==> config.mk <==
export PLATFORM = ihp-sg13g2
export DESIGN_NAME = addr_gap_sched
export DESIGN_NICKNAME = d
export VERILOG_FILES = /design/src/rtl/addr_gap_sched_pkg.sv /design/src/rtl/addr_gap_sched_rr_arbiter.sv /design/src/rtl/addr_gap_sched.sv
export SDC_FILE = /design/constraint.sdc
export NUM_CORES = 1
export LEC_CHECK = 0
export BUFFER_PORTS_ARGS = -buffer_cell sg13g2_buf_2
export CORE_MARGIN = 24
export CORE_UTILIZATION = 48
export CTS_CLUSTER_SIZE = 8
export DETAILED_ROUTE_END_ITERATION = 16
export PLACE_DENSITY_LB_ADDON = 0.25
export SETUP_SLACK_MARGIN = 0.2
export SLEW_MARGIN = 40
export SYNTH_ARGS = -nofsm -noshare
export SYNTH_HDL_FRONTEND = slang
export SYNTH_SLANG_ARGS = --single-unit
==> constraint.sdc <==
create_clock -name clk -period 3.1 [get_ports clk]
set_input_delay 0.62 -clock clk [delete_from_list [all_inputs] [get_ports clk]]
set_output_delay 0.62 -clock clk [all_outputs]
set_load 0.005 [all_outputs]
==> src/rtl/addr_gap_sched_pkg.sv <==
// Shared types and constants for the addr_gap lookup scheduler.
// State encoding, result widths and the default WAIT timeout.
package addr_gap_sched_pkg;

    typedef enum logic [2:0] {
        S_IDLE  = 3'd0,
        S_SETUP = 3'd1,
        S_FIRE  = 3'd2,
        S_WAIT  = 3'd3,
        S_RESP  = 3'd4
    } state_t;

    localparam int DEF_TIMEOUT_CYC = 15;
    localparam int GAP_W           = 12;
    localparam int OFS_W           = 8;

endpackage

==> src/rtl/addr_gap_sched_rr_arbiter.sv <==
// Combinational round-robin next-winner search starting after i_ptr.
// Emits one-hot grant, binary index and an any-grant flag.
module rr_arbiter #(
    parameter int NUM_REQ = 4,
    parameter int ID_W    = 2
) (
    input  logic [NUM_REQ-1:0] i_req,
    input  logic [ID_W-1:0]    i_ptr,
    output logic [NUM_REQ-1:0] o_gnt,
    output logic [ID_W-1:0]    o_idx,
    output logic               o_any
);

    // Upper half (above ptr) first, then wrap to the lower half.
    always_comb begin
        o_gnt = '0;
        o_idx = '0;
        o_any = 1'b0;
        for (int i = 0; i < NUM_REQ; i++) begin
            if (!o_any && i > int'(i_ptr) && i_req[i]) begin
                o_any    = 1'b1;
                o_gnt[i] = 1'b1;
                o_idx    = ID_W'(i);
            end
        end
        for (int i = 0; i < NUM_REQ; i++) begin
            if (!o_any && i <= int'(i_ptr) && i_req[i]) begin
                o_any    = 1'b1;
                o_gnt[i] = 1'b1;
                o_idx    = ID_W'(i);
            end
        end
    end

endmodule

==> src/rtl/addr_gap_sched.sv <==
// Round-robin scheduler sharing one addr_gap_gen among NUM_REQ requesters.
// Optional WAIT timeout with error response: define GAP_TIMEOUT_EN.
module addr_gap_sched
    import addr_gap_sched_pkg::*;
#(
    parameter int NUM_REQ     = 4,
    parameter int ID_W        = 2,
    parameter int TIMEOUT_CYC = DEF_TIMEOUT_CYC
) (
    input  logic                    clk,
    input  logic                    rst,
    input  logic [NUM_REQ-1:0]      req_valid,
    input  logic [NUM_REQ*32-1:0]   req_angle,
    output logic [NUM_REQ-1:0]      req_ready,
    output logic                    rsp_valid,
    output logic [ID_W-1:0]         rsp_id,
    output logic [GAP_W-1:0]        rsp_addr_gap,
    output logic [OFS_W-1:0]        rsp_offset,
    output logic                    rsp_sign,
    output logic                    rsp_err,
    output logic                    busy,
    output logic [31:0]             gap_angle,
    output logic                    gap_enable,
    input  logic [GAP_W-1:0]        gap_addr_gap,
    input  logic [OFS_W-1:0]        gap_offset,
    input  logic                    gap_sign,
    input  logic                    gap_done
);

    if (TIMEOUT_CYC < 2 || (1 << ID_W) < NUM_REQ) begin : g_param_err
        $error("addr_gap_sched: bad parameters");
    end

    state_t             r_state;
    state_t             w_state_nxt;
    logic [ID_W-1:0]    r_ptr;
    logic [ID_W-1:0]    r_id;
    logic [31:0]        r_angle;
    logic [GAP_W-1:0]   r_addr;
    logic [OFS_W-1:0]   r_ofs;
    logic               r_sign;
    logic [NUM_REQ-1:0] w_gnt;
    logic [ID_W-1:0]    w_idx;
    logic               w_any;
    logic [31:0]        w_win_angle;
    logic               w_cap;
    logic               w_limit;

    rr_arbiter #(
        .NUM_REQ (NUM_REQ),
        .ID_W    (ID_W)
    ) u_arb (
        .i_req (req_valid),
        .i_ptr (r_ptr),
        .o_gnt (w_gnt),
        .o_idx (w_idx),
        .o_any (w_any)
    );

    always_comb begin
        w_win_angle = '0;
        for (int i = 0; i < NUM_REQ; i++) begin
            if (w_gnt[i]) begin
                w_win_angle = req_angle[32*i +: 32];
            end
        end
    end

    assign w_cap = (r_state == S_WAIT) && gap_done;

`ifdef GAP_TIMEOUT_EN
    localparam int CNT_W = ($clog2(TIMEOUT_CYC + 1) > 4) ?
                           $clog2(TIMEOUT_CYC + 1) : 4;

    logic [CNT_W-1:0] r_cnt;
    logic             r_err;

    // Counter holds k-1 in the k-th WAIT cycle; limit hits on cycle TIMEOUT_CYC.
    assign w_limit = (r_state == S_WAIT) &&
                     ((r_cnt + CNT_W'(1)) == CNT_W'(TIMEOUT_CYC));

    always_ff @(posedge clk or posedge rst) begin
        if (rst) begin
            r_cnt <= '0;
        end else if (r_state == S_FIRE) begin
            r_cnt <= '0;
        end else if (r_state == S_WAIT) begin
            r_cnt <= r_cnt + CNT_W'(1);
        end
    end

    assign rsp_err = r_err;
`else
    assign w_limit = 1'b0;
    assign rsp_err = 1'b0;
`endif

    always_comb begin
        w_state_nxt = r_state;
        req_ready   = '0;
        gap_enable  = 1'b0;
        rsp_valid   = 1'b0;
        busy        = 1'b1;
        unique case (r_state)
            S_IDLE: begin
                busy      = 1'b0;
                req_ready = w_gnt;
                if (w_any) begin
                    w_state_nxt = S_SETUP;
                end
            end
            S_SETUP: w_state_nxt = S_FIRE;
            S_FIRE: begin
                gap_enable  = 1'b1;
                w_state_nxt = S_WAIT;
            end
            S_WAIT: begin
                if (gap_done || w_limit) begin
                    w_state_nxt = S_RESP;
                end
            end
            S_RESP: begin
                rsp_valid   = 1'b1;
                w_state_nxt = S_IDLE;
            end
            default: w_state_nxt = S_IDLE;
        endcase
    end

    always_ff @(posedge clk or posedge rst) begin
        if (rst) begin
            r_state <= S_IDLE;
            r_ptr   <= ID_W'(NUM_REQ - 1);
            r_id    <= '0;
            r_angle <= '0;
        end else begin
            r_state <= w_state_nxt;
            if (r_state == S_IDLE && w_any) begin
                r_ptr   <= w_idx;
                r_id    <= w_idx;
                r_angle <= w_win_angle;
            end
        end
    end

    // gap_done wins over a timeout landing in the same cycle.
    always_ff @(posedge clk or posedge rst) begin
        if (rst) begin
            r_addr <= '0;
            r_ofs  <= '0;
            r_sign <= 1'b0;
`ifdef GAP_TIMEOUT_EN
            r_err  <= 1'b0;
`endif
        end else if (w_cap) begin
            r_addr <= gap_addr_gap;
            r_ofs  <= gap_offset;
            r_sign <= gap_sign;
`ifdef GAP_TIMEOUT_EN
            r_err  <= 1'b0;
        end else if (w_limit) begin
            r_addr <= '0;
            r_ofs  <= '0;
            r_sign <= 1'b0;
            r_err  <= 1'b1;
`endif
        end
    end

    assign gap_angle    = r_angle;
    assign rsp_id       = r_id;
    assign rsp_addr_gap = r_addr;
    assign rsp_offset   = r_ofs;
    assign rsp_sign     = r_sign;

endmodule
==> ihp-sg13g2_excerpts/config.mk <==
# Excerpt of ihp-sg13g2/config.mk
# A value set with ?= is a default, which the design's own settings replace.
export DONT_USE_CELLS += \
sg13g2_lgcp_1 \
sg13g2_sighold \
sg13g2_slgcp_1 \
sg13g2_dfrbp_2
export CORE_MARGIN ?= 17.5
export PLACE_DENSITY ?= 0.65
export MIN_ROUTING_LAYER    ?= Metal2
export MAX_ROUTING_LAYER    ?= Metal5
==> ihp-sg13g2_excerpts/tech.lef <==
# Excerpt of ihp-sg13g2/lef/sg13g2_tech.lef
LAYER Metal1
  TYPE ROUTING ;
  DIRECTION HORIZONTAL ;
  PITCH 0.42 ;
  WIDTH 0.16 ;
END Metal1
LAYER Metal2
  TYPE ROUTING ;
  DIRECTION VERTICAL ;
  PITCH 0.48 ;
  WIDTH 0.20 ;
END Metal2
LAYER Metal3
  TYPE ROUTING ;
  DIRECTION HORIZONTAL ;
  PITCH 0.42 ;
  WIDTH 0.20 ;
END Metal3
LAYER Metal4
  TYPE ROUTING ;
  DIRECTION VERTICAL ;
  PITCH 0.48 ;
  WIDTH 0.20 ;
END Metal4
LAYER Metal5
  TYPE ROUTING ;
  DIRECTION HORIZONTAL ;
  PITCH 0.42 ;
  WIDTH 0.20 ;
END Metal5
# Excerpt of ihp-sg13g2/lef/sg13g2_stdcell.lef
SITE CoreSite
  CLASS CORE ;
  SIZE 0.48 BY 3.78 ;
END CoreSite
==> ihp-sg13g2_excerpts/setRC.tcl <==
# Excerpt of ihp-sg13g2/setRC.tcl
# kohm/um and pF/um, for estimates until the routed wires are extracted.
set_layer_rc -layer Metal2 -resistance 2.53519E-03 -capacitance 1.69121E-04
set_layer_rc -layer Metal3 -resistance 1.54329E-03 -capacitance 1.82832E-04
set_layer_rc -layer Metal4 -resistance 6.31424E-04 -capacitance 1.66454E-04
set_layer_rc -layer Metal5 -resistance 6.84051E-04 -capacitance 8.57431E-05
set_wire_rc -signal -resistance 2.07259E-03 -capacitance 1.73072E-04
set_wire_rc -clock -resistance 2.48603E-03 -capacitance 1.44812E-04
==> ihp-sg13g2_excerpts/cells.lib <==
/* Excerpt of the cell library that the flow read, with its values unchanged. It holds, for a
   selection of cell families, the type with the most instances after synthesis of run 1. Some cells
   of the worst setup path after synthesis of run 1 are included. Delay tables are given for some
   arcs of that path, cut to the rows and columns near its slews and loads. Of an arc's conditions,
   only those that set its delay on the path are kept. Further tables are examples, with their first
   few index points only. Everything else is left out. */
/* ihp-sg13g2/lib/sg13g2_stdcell_typ_1p20V_25C.lib */
library (sg13g2_stdcell_typ_1p20V_25C) {
  delay_model : table_lookup;
  capacitive_load_unit (1,pf);
  leakage_power_unit : "1pW";
  time_unit : "1ns";
  voltage_unit : "1V";
  nom_temperature : 25;
  nom_voltage : 1.2;
  operating_conditions (sg13g2_stdcell_typ_1p20V_25C) {
    process : 1;
    temperature : 25;
    voltage : 1.2;
  }
  power_lut_template (POWER_7x7ds1) {
    variable_1 : input_transition_time;
    variable_2 : total_output_net_capacitance;
  }
  lu_table_template (TIMING_DELAY_7x7ds1) {
    variable_1 : input_net_transition;
    variable_2 : total_output_net_capacitance;
  }
  power_lut_template (passive_POWER_7x1ds1) {
    variable_1 : input_transition_time;
  }
  cell (sg13g2_a21o_1) {
    area : 12.7008;
    pin (X) {
      direction : "output";
      function : "((A1*A2)+B1)";
      timing () {
        related_pin : "A1";
        timing_sense : positive_unate;
        timing_type : combinational;
        when : "!B1";
        cell_fall (TIMING_DELAY_7x7ds1) {
          index_1 ("0.0186, 0.0966");
          index_2 ("0.001, 0.0234");
          values ( \
            "0.0920313, 0.15567", \
            "0.121914, 0.18623" \
          );
        }
      }
    }
    pin (A1) {
      direction : "input";
      capacitance : 0.00271758;
      rise_capacitance : 0.00270998;
      fall_capacitance : 0.00272519;
    }
    pin (A2) {
      direction : "input";
      capacitance : 0.00280734;
      rise_capacitance : 0.00285139;
      fall_capacitance : 0.00276328;
    }
    pin (B1) {
      direction : "input";
      capacitance : 0.00263163;
      rise_capacitance : 0.00269596;
      fall_capacitance : 0.00256731;
    }
  }
  cell (sg13g2_a21oi_2) {
    area : 14.5152;
    pin (Y) {
      direction : "output";
      function : "!((A1*A2)+B1)";
      timing () {
        related_pin : "A1";
        timing_sense : negative_unate;
        timing_type : combinational;
        cell_rise (TIMING_DELAY_7x7ds1) {
          index_1 ("0.0186, 0.0966");
          index_2 ("0.001, 0.0468, 0.078");
          values ( \
            "0.0426892, 0.17852, 0.269002", \
            "0.0672979, 0.210893, 0.301835" \
          );
        }
      }
    }
    pin (A1) {
      direction : "input";
      capacitance : 0.00581304;
      rise_capacitance : 0.00575811;
      fall_capacitance : 0.00586796;
    }
    pin (A2) {
      direction : "input";
      capacitance : 0.00608028;
      rise_capacitance : 0.00617136;
      fall_capacitance : 0.0059892;
    }
    pin (B1) {
      direction : "input";
      capacitance : 0.00564011;
      rise_capacitance : 0.00578165;
      fall_capacitance : 0.00549856;
    }
  }
  cell (sg13g2_a22oi_1) {
    area : 10.8486;
    cell_leakage_power : 138.865;
    pin (Y) {
      direction : "output";
      function : "!((A1*A2)+(B1*B2))";
      internal_power () {
        related_pin : "B2";
        rise_power (POWER_7x7ds1) {
          index_1 ("0.0186, 0.0966");
          index_2 ("0.001, 0.0234, 0.039");
          values ( \
            "0.00281697, 0.00308297, 0.00307013", \
            "0.0025287, 0.00283682, 0.00290259" \
          );
        }
      }
    }
    pin (A1) {
      direction : "input";
      capacitance : 0.00310361;
      rise_capacitance : 0.00308057;
      fall_capacitance : 0.00312665;
    }
    pin (A2) {
      direction : "input";
      capacitance : 0.00309569;
      rise_capacitance : 0.00314706;
      fall_capacitance : 0.00304433;
    }
    pin (B1) {
      direction : "input";
      capacitance : 0.00303787;
      rise_capacitance : 0.00317505;
      fall_capacitance : 0.0029007;
    }
    pin (B2) {
      direction : "input";
      capacitance : 0.00301539;
      rise_capacitance : 0.00307879;
      fall_capacitance : 0.002952;
    }
  }
  cell (sg13g2_and2_1) {
    area : 9.072;
    cell_leakage_power : 137.61;
    pin (X) {
      direction : "output";
      function : "(A*B)";
      timing () {
        related_pin : "A";
        timing_sense : positive_unate;
        timing_type : combinational;
        cell_rise (TIMING_DELAY_7x7ds1) {
          index_1 ("0.0186, 0.0966, 0.174");
          index_2 ("0.001, 0.0234");
          values ( \
            "0.0662975, 0.135082", \
            "0.0984872, 0.168245", \
            "0.119611, 0.190195" \
          );
        }
      }
    }
    pin (A) {
      direction : "input";
      capacitance : 0.00254256;
      rise_capacitance : 0.00254437;
      fall_capacitance : 0.00254074;
    }
    pin (B) {
      direction : "input";
      capacitance : 0.00253612;
      rise_capacitance : 0.0025895;
      fall_capacitance : 0.00248274;
    }
  }
  cell (sg13g2_buf_2) {
    area : 9.072;
    pin (X) {
      direction : "output";
      function : "A";
      timing () {
        related_pin : "A";
        timing_sense : positive_unate;
        timing_type : combinational;
        cell_rise (TIMING_DELAY_7x7ds1) {
          index_1 ("0.0186, 0.0966, 0.174, 0.3294");
          index_2 ("0.001, 0.0468, 0.078");
          values ( \
            "0.0560683, 0.126202, 0.169967", \
            "0.0935084, 0.164723, 0.20844", \
            "0.117733, 0.190429, 0.234213", \
            "0.152792, 0.229717, 0.272788" \
          );
        }
      }
    }
    pin (A) {
      direction : "input";
      capacitance : 0.00261926;
      rise_capacitance : 0.002663;
      fall_capacitance : 0.00257552;
    }
  }
  cell (sg13g2_dfrbpq_1) {
    area : 48.9888;
    cell_leakage_power : 510.516;
    pin (Q) {
      direction : "output";
      function : "IQ";
    }
    pin (CLK) {
      direction : "input";
      capacitance : 0.00276968;
      rise_capacitance : 0.00296935;
      fall_capacitance : 0.00253673;
      internal_power () {
        rise_power (passive_POWER_7x1ds1) {
          index_1 ("0.0186, 0.0966, 0.174");
          values ( \
            "0.0110468, 0.0106605, 0.0106869" \
          );
        }
      }
    }
    pin (D) {
      direction : "input";
      capacitance : 0.00141962;
      rise_capacitance : 0.00140953;
      fall_capacitance : 0.00142972;
    }
    pin (RESET_B) {
      direction : "input";
      capacitance : 0.00508666;
      rise_capacitance : 0.00509659;
      fall_capacitance : 0.00507838;
    }
    ff (IQ,IQN) {
      clear : "RESET_B'";
      clocked_on : "CLK";
      next_state : "D";
    }
  }
  cell (sg13g2_inv_1) {
    area : 5.4432;
    cell_leakage_power : 63.0032;
    pin (Y) {
      direction : "output";
      function : "!(A)";
    }
    pin (A) {
      direction : "input";
      capacitance : 0.00286745;
      rise_capacitance : 0.0029192;
      fall_capacitance : 0.00281571;
    }
  }
  cell (sg13g2_or2_1) {
    area : 9.072;
    pin (X) {
      direction : "output";
      function : "(A+B)";
      timing () {
        related_pin : "A";
        timing_sense : positive_unate;
        timing_type : combinational;
        cell_fall (TIMING_DELAY_7x7ds1) {
          index_1 ("0.0186, 0.0966");
          index_2 ("0.001, 0.0234, 0.039");
          values ( \
            "0.0927283, 0.157376, 0.193404", \
            "0.122088, 0.187558, 0.223618" \
          );
        }
      }
    }
    pin (A) {
      direction : "input";
      capacitance : 0.00246875;
      rise_capacitance : 0.0024593;
      fall_capacitance : 0.00247819;
    }
    pin (B) {
      direction : "input";
      capacitance : 0.00229712;
      rise_capacitance : 0.00234896;
      fall_capacitance : 0.00224527;
    }
  }
}
### Cells and area after synthesis of run 1, for the excerpt's cell types

Instances and area:

| cell | count | total area (sq um) |
|---|---|---|
| dfrbpq_1 | 60 | 2939.3 |
| a22oi_1 | 48 | 520.7 |
| inv_1 | 41 | 223.2 |
| and2_1 | 22 | 199.6 |
| buf_2 | 10 | 90.7 |
| a21o_1 | 6 | 76.2 |
| or2_1 | 2 | 18.1 |
| a21oi_2 | 1 | 14.5 |
| types not in the excerpt (17) | 111 | 1516.8 |
| total | 301 | 5599.2 |

### Cell delays on the worst setup path before layout of run 1

OpenSTA, ideal clock, no wires.

| launch | value |
|---|---|
| path type | input to output |
| arrival at the input port | 0.6200 ns |

Arc by arc:

| cell | timing arc | transitions | input slew (ns) | fanout | load capacitance (pF) | arc delay (ns) |
|---|---|---|---|---|---|---|
| or2_1 | A to X | fall to fall | 0.0000 | 3 | 0.0085 | 0.1072 |
| a21o_1 | A1 to X | fall to fall | 0.0435 | 1 | 0.0059 | 0.1154 |
| a21oi_2 | A1 to Y | fall to rise | 0.0360 | 8 | 0.0235 | 0.1156 |
| buf_2 | A to X | rise to rise | 0.1232 | 10 | 0.0304 | 0.1479 |
| and2_1 | A to X | rise to rise | 0.0745 | 1 | 0.0050 | 0.1018 |

| end of the path | value |
|---|---|
| arrival time | 1.2080 ns |
| required time | 2.4800 ns |
| setup slack | 1.2720 ns |

==> metrics.md, run 1 <==
| Metric | Value |
|---|---|
| Result of the run | finished with violations |
| Failing checks | max-fanout violations |
| Ys flop type | dfrbpq_1 |
| Depth of the most critical reg-to-reg path | 7 |
| Most frequent cells in the layout | buf_2 (217), dfrbpq_1 (60), a22oi_1 (48), inv_1 (45), buf_1 (41) |
| Syn. warnings | 1 |
| Worst hold path depth | 2 |
| RSZ-0062 raised after global routing | no |
| Die width | 156 um |
| Vias in the first global route | between 3,000 and 4,000 |
| # IOs | 219 |
| Share of the yosys chip area belonging to registers | 52.5% |
| Pin count of the biggest net entering global routing | 17 |
| Cell taking the most area after synthesis | dfrbpq_1 |
| Buffers on Ports | 217 |
| # diodes | 0 |
| Syn-to-layout area delta | 41.3% |
| Final Non-Filler Cells | 554 |
| Setup Crit Path Kind | primary input to primary output |
| Min Tclk post-route | 2.10 ns |
| Final setup skew | 0.00443 ns |
| Yosys reg bits | 60 |
| Max Transition Viols Final | 0 |
| Busiest grt layer | Metal2 |
| CP Capture Type | primary output |
| Antenna violations before repair | 0 |
| Max-cap violations | 0 |
| Num CTS Buffers | 17 |
| Yosys top cell area share | 52.5% |
| Floorplan row count | 27 |
| Pre-CTS setup slack | 0.992 ns |
| CP Data Arrival Time | 1.48 ns |
| Clk Latency, worst-skew pair | 0.33 ns |
| Die Y | 156 um |
| P_leak | 253 nW |
| Routing usage on Metal2 | 24.3% |
| CTS sink cnt | 60 |
| Die footprint | between 20,000 and 25,000 um^2 |
| Cell Pwr Density | between 400 and 500 nW/um^2 |
| Max Fclk | 477 MHz |
| Drt wl/cell | roughly 32 um |
| Hold-fix buffers at CTS | 0 |
| Placed cells | 533 |
| Critical path startpoint category | primary input |
| Hold WC Path Type | flop to flop |
| Core area | 11,000 um^2 |
| H-tree Lvls | 4 |
| Overall routing resource usage | 9.71% |
| Metal2 wire length | just over 9 mm |
| Syn Area/Cell | 18.6 um^2 |
| GP Congestion | 0.644 |
| Filler instances | 525 |
| Tapcells | 0 |
| Gate count after technology mapping | 301 |
| WHS | 0.297 ns |
| Cell area after synthesis | roughly 5600 um^2 |
| Max-fanout violation count | 1 |
| Final wirelength | 17.9 mm |
| Worst Max-Slew Pin Slew | 0.434 ns |
| Global-route wire length before repair | around 25 mm |
| Postcts setup bufs | 0 |
| DRC viols | 0 |
| CTS Buffer Depth | 2 |
| Int Power | 2.52 mW |
| Peak supply drop | ~4.6 mV |
| Metal4 Usage GRT | 0.698% |
| Final setup vio count | 0 |
| Worst Path Required | 2.48 ns |
| Via density per instance | 5.90 |
| Post-DP HPWL | 15.3 mm |
| Clock power frac | 17.9% |
| Switching Share | around a quarter |
| Syn_nets | about 460 |
| Setup_tns | 0 ns |
| Post-route clock period utilization | 67.6% |
| DR vias | ~3,300 |
| Yosys cell types | 25 |
| Most common cell after layout, fill and taps aside | buf_2 |
| Routed Metal3 length | 7.87 mm |
| GRT Metal3 Usage | between 10 and 15% |
| Net switching power | 891 uW |
| Worst relative slew slack | 82.7% |
| TritonCTS clock tree | built |
| Root buffer cell | buf_4 |
| Share of layout cells above drive strength 1 | around 43% |
| Logic gate share of total power | 32.1% |
| Worst-path clk slew | 0.03 ns |
| Sequential power share | 50.0% |
| Final nets | 708 |
| Initial Util | 50.8% |
| Crit-path max FO | 7 |
| Detail Route Metal4 WL | 731 um |
| Resize count post-CTS | 0 |
| Post-route ant nets | 0 |
| First-pass detailed-route iteration total | 4 |
| Worst setup margin | 1.00 ns |
| Final hold vios | 0 |
| 1st-iter DRT viols | 219 |
| Dominant cells by area after synthesis | dfrbpq_1 (52%), a22oi_1 (9.3%), a221oi_1 (8.8%) |
| Total gr overflow | 0 |
## critical path, cell delays in order
cell	delay, ns
buf_2	0.08
or2_1	0.14
a221oi_1	0.38
and2_1	0.17
buf_2	0.09
## final timing paths
| kind | start | to | slack (ns) |
|---|---|---|---|
| max | req_valid[1] | req_ready[2] | 1.00 |
| min | gap_angle[11] | gap_angle[11] | 0.30 |
| max reg2reg | r_ptr[1] | gap_angle[0] | 1.40 |
| min reg2reg | gap_angle[11] | gap_angle[11] | 0.30 |
| max in group asynchronous | rst | gap_angle[10] | 1.72 |
| min in group asynchronous | rst | rsp_addr_gap[2] | 0.67 |
## power by group through the flow
stage / sequential [mW] / combinational [mW] / clock, mW
3_3_place_gp: 1.70 / 1.07 / 0
4_1_cts: 1.71 / 1.11 / 0.626
5_1_grt: 1.74 / 1.22 / 0.656
6_report: 1.70 / 1.09 / 0.611
3_5_place_dp: 1.71 / 1.10 / 0
2_1_floorplan: 1.70 / 0.628 / 0
## sequential cells by signal, indices dropped and copies added (netlist names)
signal        count
rsp_id            2
rsp_offset        8
r_ptr             2
r_state           3
gap_angle        32
rsp_addr_gap     12
rsp_sign          1
## metrics by stage
step	total power, mW	util [%]	area (um^2)
floorplan	2.33	-	5600
global placement	2.78	68.1	7500
detailed placement	2.81	68.1	7500
CTS	3.44	71.8	7920
global route	3.61	71.8	7920
finish	3.41	71.8	7920
## per-layer routing
layer / vias up / part of all wire (%)
Metal4: 0 / 4.1
Metal2: 1505 / 52
Metal3: 105 / 44
Metal5: - / 0
Metal1: 1659 / -
## synthesized netlist by cell type (3+ instances only)
library cell and instances:
mux2_1 21, buf_1 6, a21oi_1 20, dfrbpq_1 60, a22oi_1 48, and2_1 22, nand2b_1 4, nor3_1 5
buf_8 6, nor2_1 3, a221oi_1 34, buf_2 10, inv_1 41, a21o_1 6, buf_4 3
## final cells by class
class                           instances  area, um^2  area share [%]
Clock buffer                           17         392            4.95
Multi-Input combinational cell        173        2070            26.1
Sequential cell                        60        2940            37.1
Tie cell                                1        7.26          0.0917
Inverter                               41         223            2.82
Clock inverter                          4        21.8           0.275
Timing Repair Buffer                  258        2270            28.6
## cell families after synthesis
kind of cell | after synthesis | share of synthesized area, %
flops | 60 | 52.5
compound gates | 111 | 23.3
xor+xnor | 1 | 0.259
simple gates | 40 | 6.51
buf+inv | 67 | 10.5
other cells | 1 | 0.130
mux | 21 | 6.80
(Power assumes the default switching activity.)
==> run 2: changes to the inputs <==
Settings changed: ABC_AREA set to 1, CORE_UTILIZATION 48 to 49.
Clock period 3.1 ns to 2.1 ns, I/O delays scaled along.
==> run 2 against run 1 <==
  * The flow still finishes with violations (max-fanout violations)
  * Global-route usage rose by 0.12 points
  * Total power rose by 63%
  * Register-to-register slack got worse by 1.0 ns
  * Count of clock-buffer cells in the layout did not move
  * Critical path depth rose by 4
  * Cell count rose by 43%
  * Flip-flop and latch count did not move
  * Via count rose by 28%
  * Critical path type is now flop to flop
  * Critical endpoint is now gap_angle[18]
  * Highest routed layer unchanged
==> metrics.md, run 2 <==
| Metric | Value |
|---|---|
| Cell area after synthesis | ~7300 um^2 |
| Placed cell areas | 9110 um^2 |
| TritonCTS clock tree | built |
| Multiplexer share of the synthesized area | 5.20% |
| Final wirelength | about 21 mm |
| Worst Max-Slew Pin Slew | 0.392 ns |
| CTS Buffer Depth | 2 |
| CP Capture Type | flop |
| Clk Latency, worst-skew pair | 0.32 ns |
| Final setup skew | just under 0.004 ns |
| Most common cell after layout, fill and taps aside | buf_2 |
| Max-fanout violation count | 1 |
| Setup_tns | 0 ns |
| Core area | 14,300 um^2 |
| Global-route wire length before repair | ~31 mm |
| Worst setup margin | around 0.38 ns |
| H-tree Lvls | 4 |
| Critical path startpoint category | flop |
| Share of the yosys chip area belonging to registers | roughly two fifths |
| Compound-Gate Fraction of Synth Area | 5.06% |
| Metal2 wire length | 11.9 mm |
| Pin count of the biggest net entering global routing | 17 |
| Crit-path max FO | 7 |
| CP top delay family | simple AND/OR/NAND/NOR gates |
| Sequential power share | between 40% and 50% |
| Yosys reg bits | 60 |
| Critical Path, Cell by Cell | nor2_1, inv_1, nor2_1, inv_1, nor2_1, buf_1, buf_1, nand2_2, nand2_2 |
| Xor and xnor area share after synthesis | 0% |
| Worst path bufs/invs | 4 |
| Filler instances | 762 |
| Syn-to-layout area delta | 30.4% |
| Postcts setup bufs | 0 |
| Drt wl/cell | around 27 um |
| Cell Pwr Density | slightly below 600 nW/um^2 |
| Final hold vios | 0 |
| Antenna violations before repair | 0 |
| Largest register FFs | 32 |
| Post-synth top cells | nand2_1 (142), nand3_1 (69), nand2_2 (64) |
| Worst-path clk slew | 0.03 ns |
| # diodes | 0 |
| Ys flop type | dfrbpq_1 |
| Buffers on Ports | between 200 and 250 |
| Root buffer cell | buf_4 |
| # IOs | 219 |
| Resize count post-CTS | 0 |
| Worst relative slew slack | about 84% |
| Post-route ant nets | 0 |
| Most frequent cells in the layout | buf_2 (217), nand2_1 (142), nand3_1 (69), nand2_2 (64), dfrbpq_1 (60) |
| Hold path startpoint | gap_addr_gap[11] |
| Yosys cell types | 22 |
| GP Congestion | 0.619 |
| Initial Util | 51.2% |
| Overall routing resource usage | 9.84% |
| First-pass detailed-route iteration total | 4 |
| CP Launch Point | r_state[0] |
| Final nets | 947 |
| Failing checks | max-fanout violations |
| Worst Path Required | 2.31 ns |
| Max Transition Viols Final | 0 |
| Dominant cells by area after synthesis | dfrbpq_1 (40%), nand2_1 (14%), nand2_2 (9.5%) |
| CTS sink cnt | 60 |
| Switching Share | 30.9% |
| Max Fclk | ~580 MHz |
| Final setup vio count | 0 |
| DR vias | 4,192 |
| Logic gate share of total power | between 30% and 40% |
| Footprint of the multi-input gates | roughly 3500 um^2 |
| Largest family of logic cells by synthesized area | simple AND/OR/NAND/NOR gates |
| 1st-iter DRT viols | 241 |
| Syn. warnings | 1 |
| Syn Area/Cell | approximately 14 um^2 |
| Placed cells | about 770 |
| Gate count after technology mapping | 533 |
| Die Y | 170 um |
| Total design power | around 5.6 mW |
| Syn_nets | between 600 and 700 |
| Share of layout cells above drive strength 1 | 38.2% |
| Cell taking the most area after synthesis | dfrbpq_1 |
| Total gr overflow | 0 |
| Final Cell Area | 9550 um^2 |
| Tapcells | 0 |
| DRC viols | 0 |
| Int Power | 3.84 mW |
| Post-route clock period utilization | between 80% and 90% |
| Yosys top cell area share | 40.1% |
| Hold WC Path Type | primary input to flop |
| Setup Crit Path Kind | flop to flop |
| Depth of the most critical reg-to-reg path | 9 |
| Clock power frac | 16.5% |
| Pre-CTS setup slack | 0.206 ns |
| Vias in the first global route | ~4,400 |
| Worst hold path depth | 2 |
| Routed Metal3 length | 8.84 mm |
| Worst R2R End | gap_angle[18] |
| Peak supply drop | 10.4 mV |
| Simple-gate portion of the synthesized area | 38.1% |
| P_leak | 357 nW |
| Final Non-Filler Cells | 793 |
| FF-to-FF setup slack | 0.38 ns |
| Hold-fix buffers at CTS | 0 |
| FF-to-FF Start | r_state[0] |
| Max-cap violations | 0 |
| Die width | 170 um |
| Floorplan row count | 31 |
| WHS | 0.288 ns |
| Net switching power | 1.72 mW |
| Top-count cell post-synth | nand2_1 |
| Via density per instance | 5.29 |
| Min Tclk post-route | approximately 1.7 ns |
| Layout Utilization | 66.8% |
| RSZ-0062 raised after global routing | no |
| Detail Route Metal4 WL | 520 um |
| Critical path's slowest cell | nor2_1 |
| Seq. cell area | 2940 um^2 |
| Die footprint | 29,000 um^2 |
| CP Data Arrival Time | a little under 2 ns |
| CP max stage delay | 0.34 ns |
| Hold worst-path end | rsp_addr_gap[11] |
| Num CTS Buffers | 17 |
| Crit-path most repeated cell | nor2_1 |
| Post-DP HPWL | 18.2 mm |
| Result of the run | finished with violations |
-- run 2: worst reg2reg max path, stage delays in order, from the launching register on --
cell	delay, ns
dfrbpq_1	0.19
nor2_1	0.07
inv_1	0.08
nor2_1	0.16
inv_1	0.14
nor2_1	0.34
buf_1	0.23
buf_1	0.25
nand2_2	0.10
nand2_2	0.04
-- run 2: cell type report --
| type | count | share of cell area (%) |
|---|---|---|
| clock buffer | 17 | 4.10 |
| timing repair buffer | 275 | 25.0 |
| sequential | 60 | 30.8 |
| inverter | 45 | 2.70 |
| clock inverter | 4 | 0.228 |
| multi-input combinational | 391 | 37.1 |
| tie | 1 | 0.0760 |
-- run 2: cells by family after synthesis --
| logic type | Yosys count |
|---|---|
| AND/OR/NAND/NOR | 330 |
| buffers and inverters | 81 |
| flip-flops | 60 |
| AO/OA/AOI/OAI | 40 |
| multiplexers | 21 |
| other | 1 |
-- run 2: how the worst max path moves through the flow --
stage / endpoint / depth (start not counted)
6_report: gap_angle[18] / 9
5_1_grt: gap_angle[23] / 9
4_1_cts: req_ready[2] / 7
3_5_place_dp: gap_angle[18] / 10
3_3_place_gp: gap_angle[23] / 11
2_1_floorplan: gap_angle[0] / 1
-- run 2: metal layers --
metal   GRT usage (%)  share of wire, %  up-vias
Metal5              0                 0        -
Metal3           15.0                42      106
Metal2           25.5                56     1854
Metal4              0               2.4        0
Metal1              -                 -     2232
-- run 2: power groups by stage --
stage	Clock, mW	Combinational (mW)	Sequential (mW)
3_3_place_gp	0	2.10	2.49
5_1_grt	0.985	2.42	2.54
3_5_place_dp	0	2.16	2.51
4_1_cts	0.932	2.17	2.50
6_report	0.917	2.15	2.49
2_1_floorplan	0	1.51	2.48
==> run 3: changes to the inputs <==
Settings changed: CORE_UTILIZATION 49 to 44.
Clock period 2.1 ns to 1.5 ns, I/O delays scaled along.
==> run 3 against run 2 <==
  * The flow still finishes with violations (max-fanout violations)
  * Design area up 9.9%
  * Hold slack worse by 0.13 ns
  * Sequential power up 42%
  * First-iteration DRC count down 2.5%
  * Total power up 58%
  * Clock power up 40%
  * Core utilization down 1.4 points
  * Die area up 8.1%
  * Register-to-register slack worse by 0.34 ns
  * Critical path type is now flop to primary output
  * Largest cell class unchanged
  * Highest routed layer unchanged
==> metrics.md, run 3 (synthesized netlist as in run 2, its figures left out) <==
| Metric | Value |
|---|---|
| Max-fanout violation count | 1 |
| Floorplan row count | 33 |
| Initial Util | 45.6% |
| Largest register FFs | 32 |
| Net switching power | 2.68 mW |
| Final wirelength | 22.4 mm |
| Final setup skew | 0.0103 ns |
| Tapcells | 0 |
| GP Congestion | 0.611 |
| Min Tclk post-route | 1.50 ns |
| TritonCTS clock tree | built |
| Hold WC Path Type | primary input to flop |
| Final setup vio count | 0 |
| Peak supply drop | about 25 mV |
| Cell Pwr Density | 836 nW/um^2 |
| Placed cell areas | 9310 um^2 |
| Die width | 177 um |
| Post-route ant nets | 0 |
| Final Cell Area | 10,500 um^2 |
| Via density per instance | ~5.2 |
| Num CTS Buffers | 17 |
| Overall routing resource usage | 9.40% |
| Clk Latency, worst-skew pair | about 0.33 ns |
| 1st-iter DRT viols | 235 |
| DRC viols | 0 |
| Max-cap violations | 0 |
| Worst relative slew slack | 89.4% |
| Buffers on Ports | about 220 |
| Sequential power share | 40.4% |
| DR vias | 4,346 |
| WHS | between 0.15 and 0.2 ns |
| Antenna violations before repair | 0 |
| Pin count of the biggest net entering global routing | 17 |
| Root buffer cell | buf_4 |
| Logic gate share of total power | approximately 45% |
| Clock power frac | 14.5% |
| Final nets | 983 |
| Failing checks | max-fanout violations |
| H-tree Lvls | 4 |
| Critical path startpoint category | flop |
| # diodes | 0 |
| Pre-CTS setup slack | ~0.005 ns |
| RSZ-0062 raised after global routing | yes |
| Worst setup margin | 0.00418 ns |
| Post-route clock period utilization | ~100% |
| Total gr overflow | 0 |
| Final Non-Filler Cells | slightly above 800 |
| Max Transition Viols Final | 0 |
| Result of the run | finished with violations |
| Die footprint | 31,300 um^2 |
| Switching Share | between 30% and 40% |
| Filler instances | 842 |
| Die Y | 177 um |
| Syn-to-layout area delta | 43.4% |
| Vias in the first global route | 4,480 |
| # IOs | around 220 |
| Max Fclk | roughly 670 MHz |
| CTS Buffer Depth | 2 |
| Worst Max-Slew Pin Slew | 0.265 ns |
| P_leak | 429 nW |
| CTS sink cnt | 60 |
| Share of layout cells above drive strength 1 | 48.0% |
| Final hold vios | 0 |
| Depth of the most critical reg-to-reg path | 15 |
| Worst Path Required | 1.20 ns |
| Most frequent cells in the layout | buf_2 (234), nand2_1 (107), nand2_2 (99), nand3_1 (69), dfrbpq_1 (58) |
| Worst hold path depth | 2 |
| FF-to-FF setup slack | around 0.040 ns |
| Int Power | around 6.1 mW |
| CP Data Arrival Time | 1.20 ns |
| Worst-path clk slew | 0.03 ns |
| Most common cell after layout, fill and taps aside | buf_2 |
| Global-route wire length before repair | 32.3 mm |
| Drt wl/cell | roughly 27 um |
| Post-DP HPWL | 18.7 mm |
| First-pass detailed-route iteration total | 4 |
| Crit-path max FO | 6 |
| Placed cells | 777 |
| Setup Crit Path Kind | flop to primary output |
| Core area | 16,000 um^2 |
| CP Capture Type | primary output |
==> run 3: cell types whose count changed in the layout (fill, tap and decap cells not counted), moves of 3 or more <==
cell,before,now
nand2_1,142,107
nand2_2,64,99
buf_2,217,234
buf_8,16,26
nor2_1,43,35
nor2_2,1,9
buf_4,1,8
buf_16,0,6
inv_1,48,43
buf_1,58,54
a21oi_1,34,31
a21oi_2,1,4
inv_2,0,3
==> run 3: per-layer routing <==
layer / vias to the layer above / GRT usage (%) / part of all wire (%) / routed length, um
Metal1: 2317 / - / - / -
Metal2: 1946 / 25.3 / 57 / 12800
Metal3: 83 / 13.6 / 40 / 9010
Metal4: 0 / 0 / 2.8 / 618
Metal5: - / 0 / 0 / 0
==> run 3: path summary, 6_finish.rpt <==
kind | start | to
worst max-delay path | r_ptr[1] | req_ready[2]
worst min-delay path | gap_addr_gap[9] | rsp_addr_gap[9]
worst max register to register | r_ptr[1] | r_state[0]
worst min register to register | gap_angle[30] | gap_angle[30]
max in group asynchronous | rst | rsp_offset[0]
min in group asynchronous | rst | rsp_addr_gap[4]
==> run 3: final cells by class <==
type / count / area (um^2) / share of cell area [%]
Multi-Input combinational cell: 391 / 3720 / 35.4
Timing Repair Buffer: 311 / 3120 / 29.8
Sequential cell: 60 / 2940 / 28.0
Clock buffer: 17 / 392 / 3.73
Inverter: 45 / 290 / 2.77
Clock inverter: 4 / 21.8 / 0.207
Tie cell: 1 / 7.26 / 0.0691
==> run 3: stage by stage <==
| stage | setup TNS, ns | power [mW] | util (%) |
|---|---|---|---|
| finish | 0 | 8.77 | 65.4 |
| global route | -0.574 | 9.26 | 65.4 |
| CTS | 0 | 8.68 | 64.5 |
| detailed placement | 0 | 6.76 | 58.0 |
| global placement | 0 | 6.64 | 58.0 |
| floorplan | 0 | 5.59 | - |
==> run 3: repair_timing <==
action                                  in CTS  in global routing
pin swaps                                   31                 12
resized for setup                           79                 20
setup buffers                               23                  8
endpoints found under the setup margin      41                 42
endpoints found under the hold margin        0                  0
hold buffers                                 0                  0
==> run 3: critical path, cell delays in order, from the launching register on <==
cell      delay (ns)
dfrbpq_2        0.22
nand3_1         0.07
nand2_2         0.06
nor3_2          0.12
nand3_1         0.13
and2_2          0.13
nor2_2          0.05
buf_2           0.08
==> run 3: power groups by stage <==
stage / clock network, mW / logic (mW) / registers [mW]
6_report: 1.28 / 3.95 / 3.54
2_1_floorplan: 0 / 2.12 / 3.46
4_1_cts: 1.30 / 3.84 / 3.54
3_5_place_dp: 0 / 3.26 / 3.50
3_3_place_gp: 0 / 3.16 / 3.48
5_1_grt: 1.37 / 4.29 / 3.60
